## src/rtl/uart_rx_fifo.sv

```systemverilog
// uart_rx_fifo: first-word-fall-through byte buffer between the UART receiver and the host.
// Latency: a byte strobed on wr_valid at edge N is on rd_data with rd_valid=1 after edge N.
// Backpressure: the receiver is never stalled; a byte arriving while full without a pop is dropped and sets sticky overflow.
// Build option: define UART_RX_FIFO_AF_EN to enable the registered almost_full flag (count >= AF_LEVEL).
module uart_rx_fifo #(
  parameter int DEPTH    = 16,
  parameter int ADDR_W   = 4,
  parameter int AF_LEVEL = 12
) (
  input  logic              rx_clk,
  input  logic              rst_n,
  input  logic [7:0]        wr_data,
  input  logic              wr_valid,
  output logic [7:0]        rd_data,
  output logic              rd_valid,
  input  logic              rd_ready,
  output logic [ADDR_W:0]   count,
  output logic              full,
  output logic              overflow,
  input  logic              clr_ovf,
  output logic              almost_full
);

  // Parameter sanity: pointers wrap by natural overflow, so DEPTH must be exactly 2**ADDR_W.
  if (DEPTH != (1 << ADDR_W)) begin : g_bad_depth
    $error("uart_rx_fifo: DEPTH must equal 2**ADDR_W");
  end
  if (AF_LEVEL < 1 || AF_LEVEL > DEPTH) begin : g_bad_af_level
    $error("uart_rx_fifo: AF_LEVEL must lie in 1..DEPTH");
  end

  localparam logic [ADDR_W:0] DEPTH_C = (ADDR_W+1)'(DEPTH);

  logic [7:0]        mem [DEPTH];
  logic [ADDR_W-1:0] wr_ptr;
  logic [ADDR_W-1:0] rd_ptr;
  logic [ADDR_W:0]   count_q;
  logic [ADDR_W:0]   count_nxt;
  logic              push;
  logic              pop;
  logic              drop;
  logic              ovf_q;

  // Status flags come only from registered occupancy, never from wr_valid/rd_ready.
  assign rd_valid = (count_q != '0);
  assign full     = (count_q == DEPTH_C);
  assign count    = count_q;
  assign overflow = ovf_q;
  assign rd_data  = rd_valid ? mem[rd_ptr] : 8'h00;

  // A pop frees a slot in the same cycle, so a full FIFO can still accept a byte alongside it.
  assign pop  = rd_valid & rd_ready;
  assign push = wr_valid & (~full | pop);
  assign drop = wr_valid & ~push;

  // Next occupancy: simultaneous push and pop cancel out.
  always_comb begin
    count_nxt = count_q;
    if (push && !pop) begin
      count_nxt = count_q + 1'b1;
    end else if (pop && !push) begin
      count_nxt = count_q - 1'b1;
    end
  end

  // Byte storage; contents are meaningless until pushed, so no reset.
  always_ff @(posedge rx_clk) begin
    if (push) begin
      mem[wr_ptr] <= wr_data;
    end
  end

  // Read/write pointers and occupancy.
  always_ff @(posedge rx_clk or negedge rst_n) begin
    if (!rst_n) begin
      wr_ptr  <= '0;
      rd_ptr  <= '0;
      count_q <= '0;
    end else begin
      if (push) begin
        wr_ptr <= wr_ptr + 1'b1;
      end
      if (pop) begin
        rd_ptr <= rd_ptr + 1'b1;
      end
      count_q <= count_nxt;
    end
  end

  // Sticky overflow; a fresh drop wins over a simultaneous clear so no loss goes unreported.
  always_ff @(posedge rx_clk or negedge rst_n) begin
    if (!rst_n) begin
      ovf_q <= 1'b0;
    end else if (drop) begin
      ovf_q <= 1'b1;
    end else if (clr_ovf) begin
      ovf_q <= 1'b0;
    end
  end

`ifdef UART_RX_FIFO_AF_EN
  localparam logic [ADDR_W:0] AF_C = (ADDR_W+1)'(AF_LEVEL);
  logic af_q;

  // almost_full is registered together with count, computed from the next occupancy.
  always_ff @(posedge rx_clk or negedge rst_n) begin
    if (!rst_n) begin
      af_q <= 1'b0;
    end else begin
      af_q <= (count_nxt >= AF_C);
    end
  end
  assign almost_full = af_q;
`else
  assign almost_full = 1'b0;
`endif

endmodule
```

## config.mk

```make
export PLATFORM = asap7
export DESIGN_NAME = uart_rx_fifo
export DESIGN_NICKNAME = d
export VERILOG_FILES = /design/src/rtl/uart_rx_fifo.sv
export SDC_FILE = /design/constraint.sdc
export NUM_CORES = 1
export LEC_CHECK = 0
export ABC_AREA = 1
export BUFFER_PORTS_ARGS = -buffer_cell BUFx2_ASAP7_75t_R
export CAP_MARGIN = 10
export CORE_UTILIZATION = 40
export CORNER = BC
export DETAILED_ROUTE_END_ITERATION = 6
export PLACE_DENSITY = 0.58
export SKIP_CTS_REPAIR_TIMING = 1
export SLEW_MARGIN = 15
export SYNTH_ARGS = -nofsm -noshare
export SYNTH_HDL_FRONTEND = slang
export SYNTH_SLANG_ARGS = --single-unit
export TNS_END_PERCENT = 1
```

## constraint.sdc

```tcl
# times in ps, capacitances in fF
create_clock -name rx_clk -period 500 [get_ports rx_clk]
set_clock_uncertainty 20 [all_clocks]
set_input_delay 100 -clock rx_clk [delete_from_list [all_inputs] [get_ports rx_clk]]
set_output_delay 100 -clock rx_clk [all_outputs]
set_load 2 [all_outputs]
```

==> metrics.md, run 1 <==
| Metric | Value |
|---|---|
| Outcome | complete, no violations |
| Seq cells post-synth | roughly 140 |
| Largest net degree at the start of global routing | 34 |
| Power density relative to cell area | approximately 25000 nW/um^2 |
| Minimum clock period | about 440 ps |
| CTS Root Cell | BUFx4_ASAP7_75t_R |
| Vias in the first global route | about 6000 |
| Clock latency of the later-clocked register in the worst-skew pair | roughly 63 ps |
| Average via count per standard cell | slightly above 7 |
| Yosys cell types | 30 |
| H-tree Lvls | 4 |
| Post-synth top area cell | DFFHQNx1_ASAP7_75t_R |
| Fin crit share | 0.876 |
| Timing-limited maximum frequency | between 2 and 2.5 GHz |
| Final setup fails | 0 |
| Post-synth top flop | DFFHQNx1_ASAP7_75t_R |
| Net Sw Frac | 0.353 |
| Post-Place Setup Slack | ~110 ps |
| Maximum vdd drop | 0.00612 V |
| Die Wd | 17.9 um |
| DRC | 0 |
| Core Footprint | approximately 250 um^2 |
| Type of the setup path with the least slack | reg -> out |
| Final estimated routing congestion in global placement | roughly 0.56 |
| CTS buffer count | 17 |
| Num Clock Sinks | 142 |
| Register area share after synthesis | 0.423 |
| P&R area growth vs syn | 8.75% |
| I/O pins | 30 |
| Design area | 110 um^2 |
| Via total after detailed routing | around 6500 |
| Crit path arrival time | 318 ps |
| Area post-placement | between 100 and 150 um^2 |
| Slew margin rel. | 0.438 |
| Starting density of the core | 0.407 |
| Total routing usage reported by global routing | 0.0793 |
| Leakage power total | between 60 and 70 nW |
| Count of buffers inserted at the top-level ports | 28 |
| Startpoint class of the critical path | register |
| Power share of the sequential group | 0.360 |
| Fin. Hold Viols | 0 |
| Min setup slack post-route | around 60 ps |
| Yosys warnings | 1 |
| Number of detailed-route iterations in the first pass | 4 |
| Number of core rows | 58 |
| Largest buffer count on any clock path | 2 |
| Cell internal power dissipation | about 1.7 mW |
| Number of nets in the layout | between 700 and 800 |
| Fraction of final layout cells with drive strength greater than 1 | 0.276 |
| Average wire per cell in the routed design | 2.26 um |
| Net Switching | approximately 950 uW |
| Worst Tran Pin Value | 180 ps |
| Number of max-capacitance violations reported | 0 |
| Post-route setup TNS | 0 ps |
| CTS tree | done |
| Kind of path behind the tightest hold check | in -> async |
| Crit. End Element | output port |
| Synthesized cell area | roughly 100 um^2 |
| Clock slew at the register clock pins of the worst setup and hold paths | 13 ps |
| Fraction of registers with async set or reset after synthesis | 0.0986 |
| Part of the power in combinational logic | 0.437 |
| Post-detailed-route count of antenna-violating nets | 0 |
| Maximum fanout encountered on the critical timing path | 21 |
| Total routed wirelength | 2040 um |
| HPWL Detailed | around 1400 um |
| Pins Over Slew Limit | 0 |
| Clk network pwr share | 0.203 |
| Leading cell types by total area after synthesis | DFFHQNx1_ASAP7_75t_R, NAND2x1_ASAP7_75t_R, OA21x2_ASAP7_75t_R, AO21x1_ASAP7_75t_R, DFFASRHQNx1_ASAP7_75t_R |
| Vertical die dimension | ~18 um |
| Post-synth top area share | 0.370 |
| Die area | between 300 and 400 um^2 |
| Synth Instances | 757 |
| Aggregate global routing overflow | 0 |
| Worst EP required | ~380 ps |
| Unrepaired setup endpoints after global routing | false |
| Iteration-0 DRC Markers | 118 |
| Antenna Diode Count | 0 |
| Mean instance size in the synthesized netlist | between 0.1 and 0.15 um^2 |
| Global-route wire length before repair | between 3000 and 4000 um |
power groups by stage:
stage / Sequential, mW / Clock, mW / Combinational [mW]
global placement: 0.985 / 0 / 1.17
floorplan: 0.955 / 0 / 1.06
detailed placement: 0.984 / 0 / 1.18
CTS: 0.971 / 0.551 / 1.18
finish: 0.971 / 0.548 / 1.18
global route: 0.983 / 0.565 / 1.23
placed cells by master, fill, tap and decap left out, types with 19 or more instances in the layout:
cell type | netlist | routed
AND3x1_ASAP7_75t_R | 33 | 33
AOI21x1_ASAP7_75t_R | 43 | 43
INVx1_ASAP7_75t_R | 57 | 57
NAND2x1_ASAP7_75t_R | 137 | 137
DFFHQNx1_ASAP7_75t_R | 128 | 128
OA21x2_ASAP7_75t_R | 107 | 107
AO21x1_ASAP7_75t_R | 75 | 75
OAI21x1_ASAP7_75t_R | 19 | 19
BUFx2_ASAP7_75t_R | 35 | 28
critical path, cell delays in order, from the launching register on:
cell,delay (ps)
DFFASRHQNx1_ASAP7_75t_R,43
BUFx3_ASAP7_75t_R,30
NOR2x1_ASAP7_75t_R,40
BUFx3_ASAP7_75t_R,39
AND2x2_ASAP7_75t_R,26
OR4x1_ASAP7_75t_R,29
NAND3x1_ASAP7_75t_R,15
AOI21x1_ASAP7_75t_R,12
BUFx2_ASAP7_75t_R,18
synthesized netlist by cell type (2+ instances only):
master and instances:
AND3x1_ASAP7_75t_R 33, BUFx6f_ASAP7_75t_R 12, OR4x1_ASAP7_75t_R 9, OA211x2_ASAP7_75t_R 3, DFFHQNx1_ASAP7_75t_R 128, AO21x1_ASAP7_75t_R 75
AND3x4_ASAP7_75t_R 2, AOI21x1_ASAP7_75t_R 43, NAND3x1_ASAP7_75t_R 9, XOR2x2_ASAP7_75t_R 8, NAND2x2_ASAP7_75t_R 10, BUFx2_ASAP7_75t_R 35
OAI21x1_ASAP7_75t_R 19, DFFASRHQNx1_ASAP7_75t_R 14, NOR2x1_ASAP7_75t_R 16, BUFx3_ASAP7_75t_R 5, INVx1_ASAP7_75t_R 57, AND2x2_ASAP7_75t_R 15
OA21x2_ASAP7_75t_R 107, AO221x1_ASAP7_75t_R 11, NAND2x1_ASAP7_75t_R 137
cell families after synthesis:
kind of cell | after synthesis | share of synthesized area
buffers and inverters | 109 | 0.0717
DFF | 142 | 0.423
adders and majority gates | 1 | 0.00202
xor gates and xnor gates | 8 | 0.0127
AOI/OAI and AO/OA | 260 | 0.267
and+or+nand+nor | 235 | 0.223
other | 2 | 0.000867
metal layers:
layer	share of wire	global-route usage	wire length, um	vias up
M7	0	0	0	-
M6	0	0	0	0
M5	0.018	0.0167	36	0
M4	0.062	0.0168	127	31
M3	0.49	0.161	1000	303
M2	0.43	0.191	872	3650
M1	-	-	-	2539
registers in the layout, summed over array words and instances, names as in the netlist:
register and flops:
mem 128, wr_ptr 4, rd_ptr 4, count 5, overflow 1
area by class of cell:
cell class                 instances  area [um^2]
clock buffer                      26         6.17
clock inverter                     6        0.554
fill                            1198          138
inverter                          57         2.49
multi-input combinational        504         50.9
sequential                       142         42.6
tap                              116         3.38
tie                               15        0.656
timing repair buffer              37         2.89
worst paths after layout:
kind                                        from                     to  slack (ps)  cells past startpoint
setup reg to reg            count[0]$_DFFE_PN0P_  wr_ptr[3]$_DFFE_PN0P_         140                      7
max in group asynchronous                  rst_n  rd_ptr[3]$_DFFE_PN0P_         422                      1
setup / recovery           rd_ptr[0]$_DFFE_PN0P_             rd_data[5]          62                      8
min in group rx_clk          mem[3][7]$_DFFE_PP_    mem[3][7]$_DFFE_PP_          25                      2
hold reg to reg              mem[3][7]$_DFFE_PP_    mem[3][7]$_DFFE_PP_          25                      2
hold / removal                             rst_n   count[3]$_DFFE_PN0P_          23                      1
through the flow:
step / hold slack [ps] / utilization / total power [mW] / cells
after floorplan: 23.2 / - / 2.02 / 770
after detailed placement: 24.1 / 0.416 / 2.16 / 871
after global routing: 20.4 / 0.443 / 2.78 / 903
after global placement: 24.1 / 0.416 / 2.16 / 871
final: 23.5 / 0.443 / 2.70 / 903
after CTS: 21.0 / 0.443 / 2.71 / 903
No activity file was read; power rests on OpenSTA's default activity.
==> inputs of run 2 (changes only) <==
Settings changed: MAX_ROUTING_LAYER set to M5.
==> run 2 against run 1 <==
  * Non-clock buffer count stayed put
  * Count of clock-buffer cells in the layout fell by 1
  * Via count decreased by 0.57%
  * Utilization decreased by 0.11 points
  * Critical path depth unchanged
  * Register-to-register slack hardly changed
  * Worst hold slack worse by 2.1 ps
  * Global-route usage up 2.4 points
  * Routed wire length increased by 1.2%
  * Critical path type unchanged
  * Largest cell class unchanged
  * Highest routed layer unchanged
==> metrics.md, run 2 (same netlist as run 1, synthesis figures left out) <==
| Metric | Value |
|---|---|
| Worst EP required | 380 ps (about the same) |
| Leakage power total | 63.4 nW (-0.50%) |
| I/O pins | 30 (unchanged) |
| Global-route wire length before repair | 3230 um (+0.62%) |
| Total routing usage reported by global routing | 0.104 (+0.0243) |
| Slew margin rel. | 0.428 (-0.0103) |
| Final estimated routing congestion in global placement | 0.611 (+9.0%) |
| HPWL Detailed | 1390 um (-0.15%) |
| Largest buffer count on any clock path | 2 (unchanged) |
| CTS tree | done |
| Design area | 109 um^2 (-0.25%) |
| Hold WS | 21.4 ps (-2.09 ps) |
| P&R area growth vs syn | 8.47% |
| Number of flip-flops in the largest register | 128 (unchanged) |
| Fin crit share | 0.885 (+0.00854) |
| Unrepaired setup endpoints after global routing | false |
| Most frequent cells in the layout | NAND2x1_ASAP7_75t_R, DFFHQNx1_ASAP7_75t_R, OA21x2_ASAP7_75t_R, AO21x1_ASAP7_75t_R, INVx1_ASAP7_75t_R |
| CTS Root Cell | BUFx4_ASAP7_75t_R |
| Maximum vdd drop | 0.00612 V (about the same) |
| Aggregate global routing overflow | 0 (unchanged) |
| Fraction of final layout cells with drive strength greater than 1 | 0.276 (unchanged) |
| Minimum clock period | 442 ps (+4.27 ps) |
| Reg with most FFs | mem |
| Clock latency of the later-clocked register in the worst-skew pair | 63 ps (about the same) |
| Clock slew at the register clock pins of the worst setup and hold paths | 13 ps (about the same) |
| Launching element of the worst setup path | rd_ptr[0]$_DFFE_PN0P_ |
| Cell count after placement | 871 (unchanged) |
| DRC | 0 (unchanged) |
| Crit. End Element | output port |
| Die area | 320 um^2 (unchanged) |
| Largest net degree at the start of global routing | 34 (unchanged) |
| Outcome | complete, no violations |
| CTS buffer count | 17 (unchanged) |
| Number of detailed-route iterations in the first pass | 4 (unchanged) |
| Average via count per standard cell | 7.18 (-0.57%) |
| Vias in the first global route | 6045 (+0.25%) |
| H-tree Lvls | 4 (unchanged) |
| Antenna Diode Count | 0 (unchanged) |
| Type of the setup path with the least slack | reg -> out |
| Number of nets in the layout | 788 (unchanged) |
| Maximum fanout encountered on the critical timing path | 21 (unchanged) |
| Num Clock Sinks | 142 (unchanged) |
| Number of max-capacitance violations reported | 0 (unchanged) |
| Crit path arrival time | 322 ps (+4 ps) |
| Reg-to-reg startpoint | count[0]$_DFFE_PN0P_ |
| Worst Tran Pin Value | 183 ps (+3.30 ps) |
| Commonest non-fill, non-tap cell in the layout | NAND2x1_ASAP7_75t_R |
| Area post-placement | 103 um^2 (unchanged) |
| Number of core rows | 58 (unchanged) |
| Post-route setup TNS | 0 ps (unchanged) |
| Finished Layout Cells | 903 (unchanged) |
| Timing-limited maximum frequency | 2.26 GHz (-0.96%) |
| Die Wd | 17.9 um (unchanged) |
| Fin. Hold Viols | 0 (unchanged) |
| Startpoint class of the critical path | register |
| Power density relative to cell area | 24500 nW/um^2 (-0.42%) |
| Iteration-0 DRC Markers | 103 (-13%) |
| Total routed wirelength | 2060 um (+1.2%) |
| Pins Over Slew Limit | 0 (unchanged) |
| Post-detailed-route count of antenna-violating nets | 0 (unchanged) |
| Average wire per cell in the routed design | 2.28 um (+1.2%) |
| Kind of path behind the tightest hold check | in -> async |
| Vertical die dimension | 17.9 um (unchanged) |
| Starting density of the core | 0.407 (unchanged) |
| Via total after detailed routing | 6486 (-0.57%) |
| Fraction of the core area covered by cells at the end of the flow | 0.442 (-0.00112) |
| Final setup fails | 0 (unchanged) |
| Count of buffers inserted at the top-level ports | 28 (unchanged) |
| Core Footprint | 248 um^2 (unchanged) |
## run 2: cell types whose count changed in the layout (fill, tap and decap cells not counted), sizes merged
cell  change
INV       +1
BUF       -1
## run 2: path summary, 6_finish.rpt
| kind | endpoint | slack [ps] | cells after the start |
|---|---|---|---|
| max | rd_data[5] | 58 | 8 |
| min | overflow$_DFFE_PN0P_ | 21 | 1 |
| max reg2reg | wr_ptr[3]$_DFFE_PN0P_ | 140 | 7 |
| min reg2reg | mem[3][7]$_DFFE_PP_ | 25 | 2 |
| max in group asynchronous | rd_ptr[3]$_DFFE_PN0P_ | 421 | 1 |
| min in group rx_clk | mem[3][7]$_DFFE_PP_ | 25 | 2 |
## run 2: power by group
part           total (mW)  switching (mW)  leakage (nW)  internal, mW
clock               0.529           0.189          6.14         0.340
sequential          0.971           0.162          20.3         0.809
combinational        1.18           0.605          37.0         0.576
total                2.68           0.955          63.4          1.73
## run 2: final cells by class
| class | count | area, um^2 |
|---|---|---|
| flip-flops and latches | 142 | 42.6 |
| repair buffers | 37 | 2.89 |
| clock buffers | 25 | 5.82 |
| well taps | 116 | 3.38 |
| tie cells | 15 | 0.656 |
| clock inverters | 7 | 0.627 |
| inverters | 57 | 2.49 |
| multi-input cells | 504 | 50.9 |
| fillers | 1183 | 138 |
## run 2: layer usage
layer	share of wire	wire length, um	track usage
M7	0	0	-
M6	0	0	-
M5	0.017	36	0.0185
M4	0.054	112	0.0131
M3	0.49	1020	0.163
M2	0.43	896	0.191
## run 2: stage by stage
stage | total power, mW | setup slack (ps)
6_report | 2.68 | 57.6
5_1_grt | 2.76 | 45.7
4_1_cts | 2.69 | 59.9
3_5_place_dp | 2.16 | 114
3_3_place_gp | 2.16 | 115
2_1_floorplan | 2.02 | 200
## run 2: critical path, cell delays in order, from the launching register on
cell and delay, ps:
DFFASRHQNx1_ASAP7_75t_R 43, BUFx3_ASAP7_75t_R 28, NOR2x1_ASAP7_75t_R 41, BUFx3_ASAP7_75t_R 41
AND2x2_ASAP7_75t_R 26, OR4x1_ASAP7_75t_R 29, NAND3x1_ASAP7_75t_R 15, AOI21x1_ASAP7_75t_R 11
BUFx2_ASAP7_75t_R 18
==> inputs of run 3 (changes only) <==
Settings changed: CORE_ASPECT_RATIO set to 0.7.
==> run 3 against run 2 <==
  * Maximum frequency up 0.37%
  * Critical path type unchanged
  * First-iteration DRC count is 39% higher
  * Highest routed layer unchanged
  * Clock power down 14%
  * Count of clock-buffer cells in the layout is 1 higher
  * Die area rose by 0.31%
  * Via count increased by 0.35%
  * Setup slack improved by 1.6 ps
  * Cell count is 2.3% lower
==> metrics.md, run 3 (same netlist as run 1, synthesis figures left out) <==
| Metric | Value |
|---|---|
| Total routing usage reported by global routing | 0.110 (+0.00615) |
| Power density relative to cell area | 24300 nW/um^2 (-0.97%) |
| Final estimated routing congestion in global placement | 0.605 (-0.90%) |
| Total buffers and inverters traversed by the critical path | 3 (unchanged) |
| Maximum fanout encountered on the critical timing path | 20 (-4.8%) |
| Pins Over Slew Limit | 0 (unchanged) |
| Post-Place Setup Slack | 127 ps (+12.7 ps) |
| Total routed wirelength | 2120 um (+3.0%) |
| Reg with most FFs | mem |
| Number of nets in the layout | 787 (-0.13%) |
| Outcome | complete, no violations |
| Starting density of the core | 0.412 (+0.00470) |
| Design Power | 2.61 mW (-2.5%) |
| Number of detailed-route iterations in the first pass | 4 (unchanged) |
| Crit path max-delay family | buffers and inverters |
| Core Footprint | 245 um^2 (-1.1%) |
| Clock slew at the register clock pins of the worst setup and hold paths | 13 ps (about the same) |
| DRC | 0 (unchanged) |
| Vertical die dimension | 15.3 um (-15%) |
| Reg-to-reg startpoint | count[0]$_DFFE_PN0P_ |
| Timing-limited maximum frequency | 2.27 GHz (+0.37%) |
| CTS Root Cell | BUFx4_ASAP7_75t_R |
| Top layer used by detailed routing | M5 |
| Largest buffer count on any clock path | 2 (unchanged) |
| Fin. Hold Viols | 0 (unchanged) |
| Final setup fails | 0 (unchanged) |
| H-tree Lvls | 4 (unchanged) |
| Iteration-0 DRC Markers | 143 (+39%) |
| Global-route wire length before repair | 3300 um (+2.0%) |
| Kind of path behind the tightest hold check | in -> async |
| Leakage power total | 62.2 nW (-1.9%) |
| Fraction of final layout cells with drive strength greater than 1 | 0.275 (-0.000921) |
| I/O pins | 30 (unchanged) |
| Antenna Diode Count | 0 (unchanged) |
| Critical register-to-register path endpoint | mem[11][3]$_DFFE_PP_ |
| Worst path max stage delay | 62 ps (+19 ps) |
| Slew margin rel. | 0.545 (+0.117) |
| Worst Tran Pin Value | 145 ps (-37.6 ps) |
| HPWL Detailed | 1440 um (+3.2%) |
| Post-route setup TNS | 0 ps (unchanged) |
| Die Wd | 21.0 um (+17%) |
| Most frequent cells in the layout | NAND2x1_ASAP7_75t_R, DFFHQNx1_ASAP7_75t_R, OA21x2_ASAP7_75t_R, AO21x1_ASAP7_75t_R, INVx1_ASAP7_75t_R |
| CTS tree | done |
| Maximum vdd drop | 0.00456 V (-26%) |
| Crit. End Element | output port |
| CP Cell Sequence | BUFx3, INVx1, OA211x2, AO221x1, AOI21x1, BUFx2 |
| Number of max-capacitance violations reported | 0 (unchanged) |
| Number of flip-flops in the largest register | 128 (unchanged) |
| M4 routed WL | 114 um (+1.8%) |
| Die area | 321 um^2 (+0.31%) |
| Design area | 108 um^2 (-1.5%) |
| Area post-placement | 102 um^2 (-0.65%) |
| P&R area growth vs syn | 6.84% |
| Fin crit share | 0.882 (-0.00328) |
| Largest net degree at the start of global routing | 35 (+2.9%) |
| Unrepaired setup endpoints after global routing | false |
| Average via count per standard cell | 7.38 (+2.7%) |
| Number of core rows | 48 (-17%) |
| Type of the setup path with the least slack | reg -> out |
| Startpoint class of the critical path | register |
| Register-to-Register Setup Slack | 162 ps (+22 ps) |
| Crit-path slowest cell | INVx1_ASAP7_75t_R |
| Logic depth of the worst register-to-register path | 8 (+1) |
| Vias in the first global route | 6089 (+0.73%) |
| Worst EP required | 380 ps (about the same) |
| Routed M3 length | 1020 um (+0.20%) |
| Post-detailed-route count of antenna-violating nets | 0 (unchanged) |
| Aggregate global routing overflow | 0 (unchanged) |
| Commonest non-fill, non-tap cell in the layout | NAND2x1_ASAP7_75t_R |
| WL M2 | 939 um (+4.8%) |
| Minimum clock period | 441 ps (-1.64 ps) |
| Clock latency of the later-clocked register in the worst-skew pair | 63 ps (about the same) |
| Count of buffers inserted at the top-level ports | 28 (unchanged) |
| Crit path arrival time | 321 ps (-2 ps) |
| Num Clock Sinks | 142 (unchanged) |
| Via total after detailed routing | 6509 (+0.35%) |
| Average wire per cell in the routed design | 2.41 um (+5.4%) |
| Min setup slack post-route | 59.2 ps (+1.64 ps) |
| CTS buffer count | 17 (unchanged) |
-- run 3: how the worst max path moves through the flow --
stage	slack, ps	endpoint	from	cells past startpoint
2_1_floorplan	200	rd_data[1]	rd_ptr[0]$_DFFE_PN0P_	7
3_3_place_gp	132	rd_data[5]	rd_ptr[0]$_DFFE_PN0P_	7
3_5_place_dp	127	rd_data[1]	rd_ptr[0]$_DFFE_PN0P_	7
4_1_cts	58	rd_data[1]	rd_ptr[0]$_DFFE_PN0P_	7
5_1_grt	46	rd_data[1]	rd_ptr[0]$_DFFE_PN0P_	7
6_report	59	rd_data[3]	rd_ptr[2]$_DFFE_PN0P_	6
-- run 3: metal layers --
layer  vias to the layer above  global-route usage
M7                           -                   -
M6                           0                   -
M5                           0              0.0219
M4                          48              0.0201
M3                         249               0.164
M2                        3675               0.204
M1                        2537                   -
-- run 3: per-stage QoR --
step | cells | util | hold WS (ps)
global route | 882 | 0.440 | 17.6
global placement | 850 | 0.418 | 24.1
CTS | 882 | 0.440 | 20.3
floorplan | 770 | - | 23.2
detailed placement | 850 | 0.418 | 24.0
finish | 882 | 0.440 | 21.0
-- run 3: report_power, final --
group	leakage [nW]	internal (mW)	switching, mW
Combinational	36.9	0.574	0.612
Sequential	20.3	0.810	0.162
Clock	5.01	0.277	0.180
Total	62.2	1.66	0.953
-- run 3: final cells by class --
type | count | area (um^2)
Inverter | 57 | 2.49
Tap cell | 96 | 2.80
Tie cell | 15 | 0.656
Multi-Input combinational cell | 504 | 50.9
Clock inverter | 6 | 0.554
Fill cell | 1230 | 137
Timing Repair Buffer | 36 | 2.80
Clock buffer | 26 | 4.91
Sequential cell | 142 | 42.6
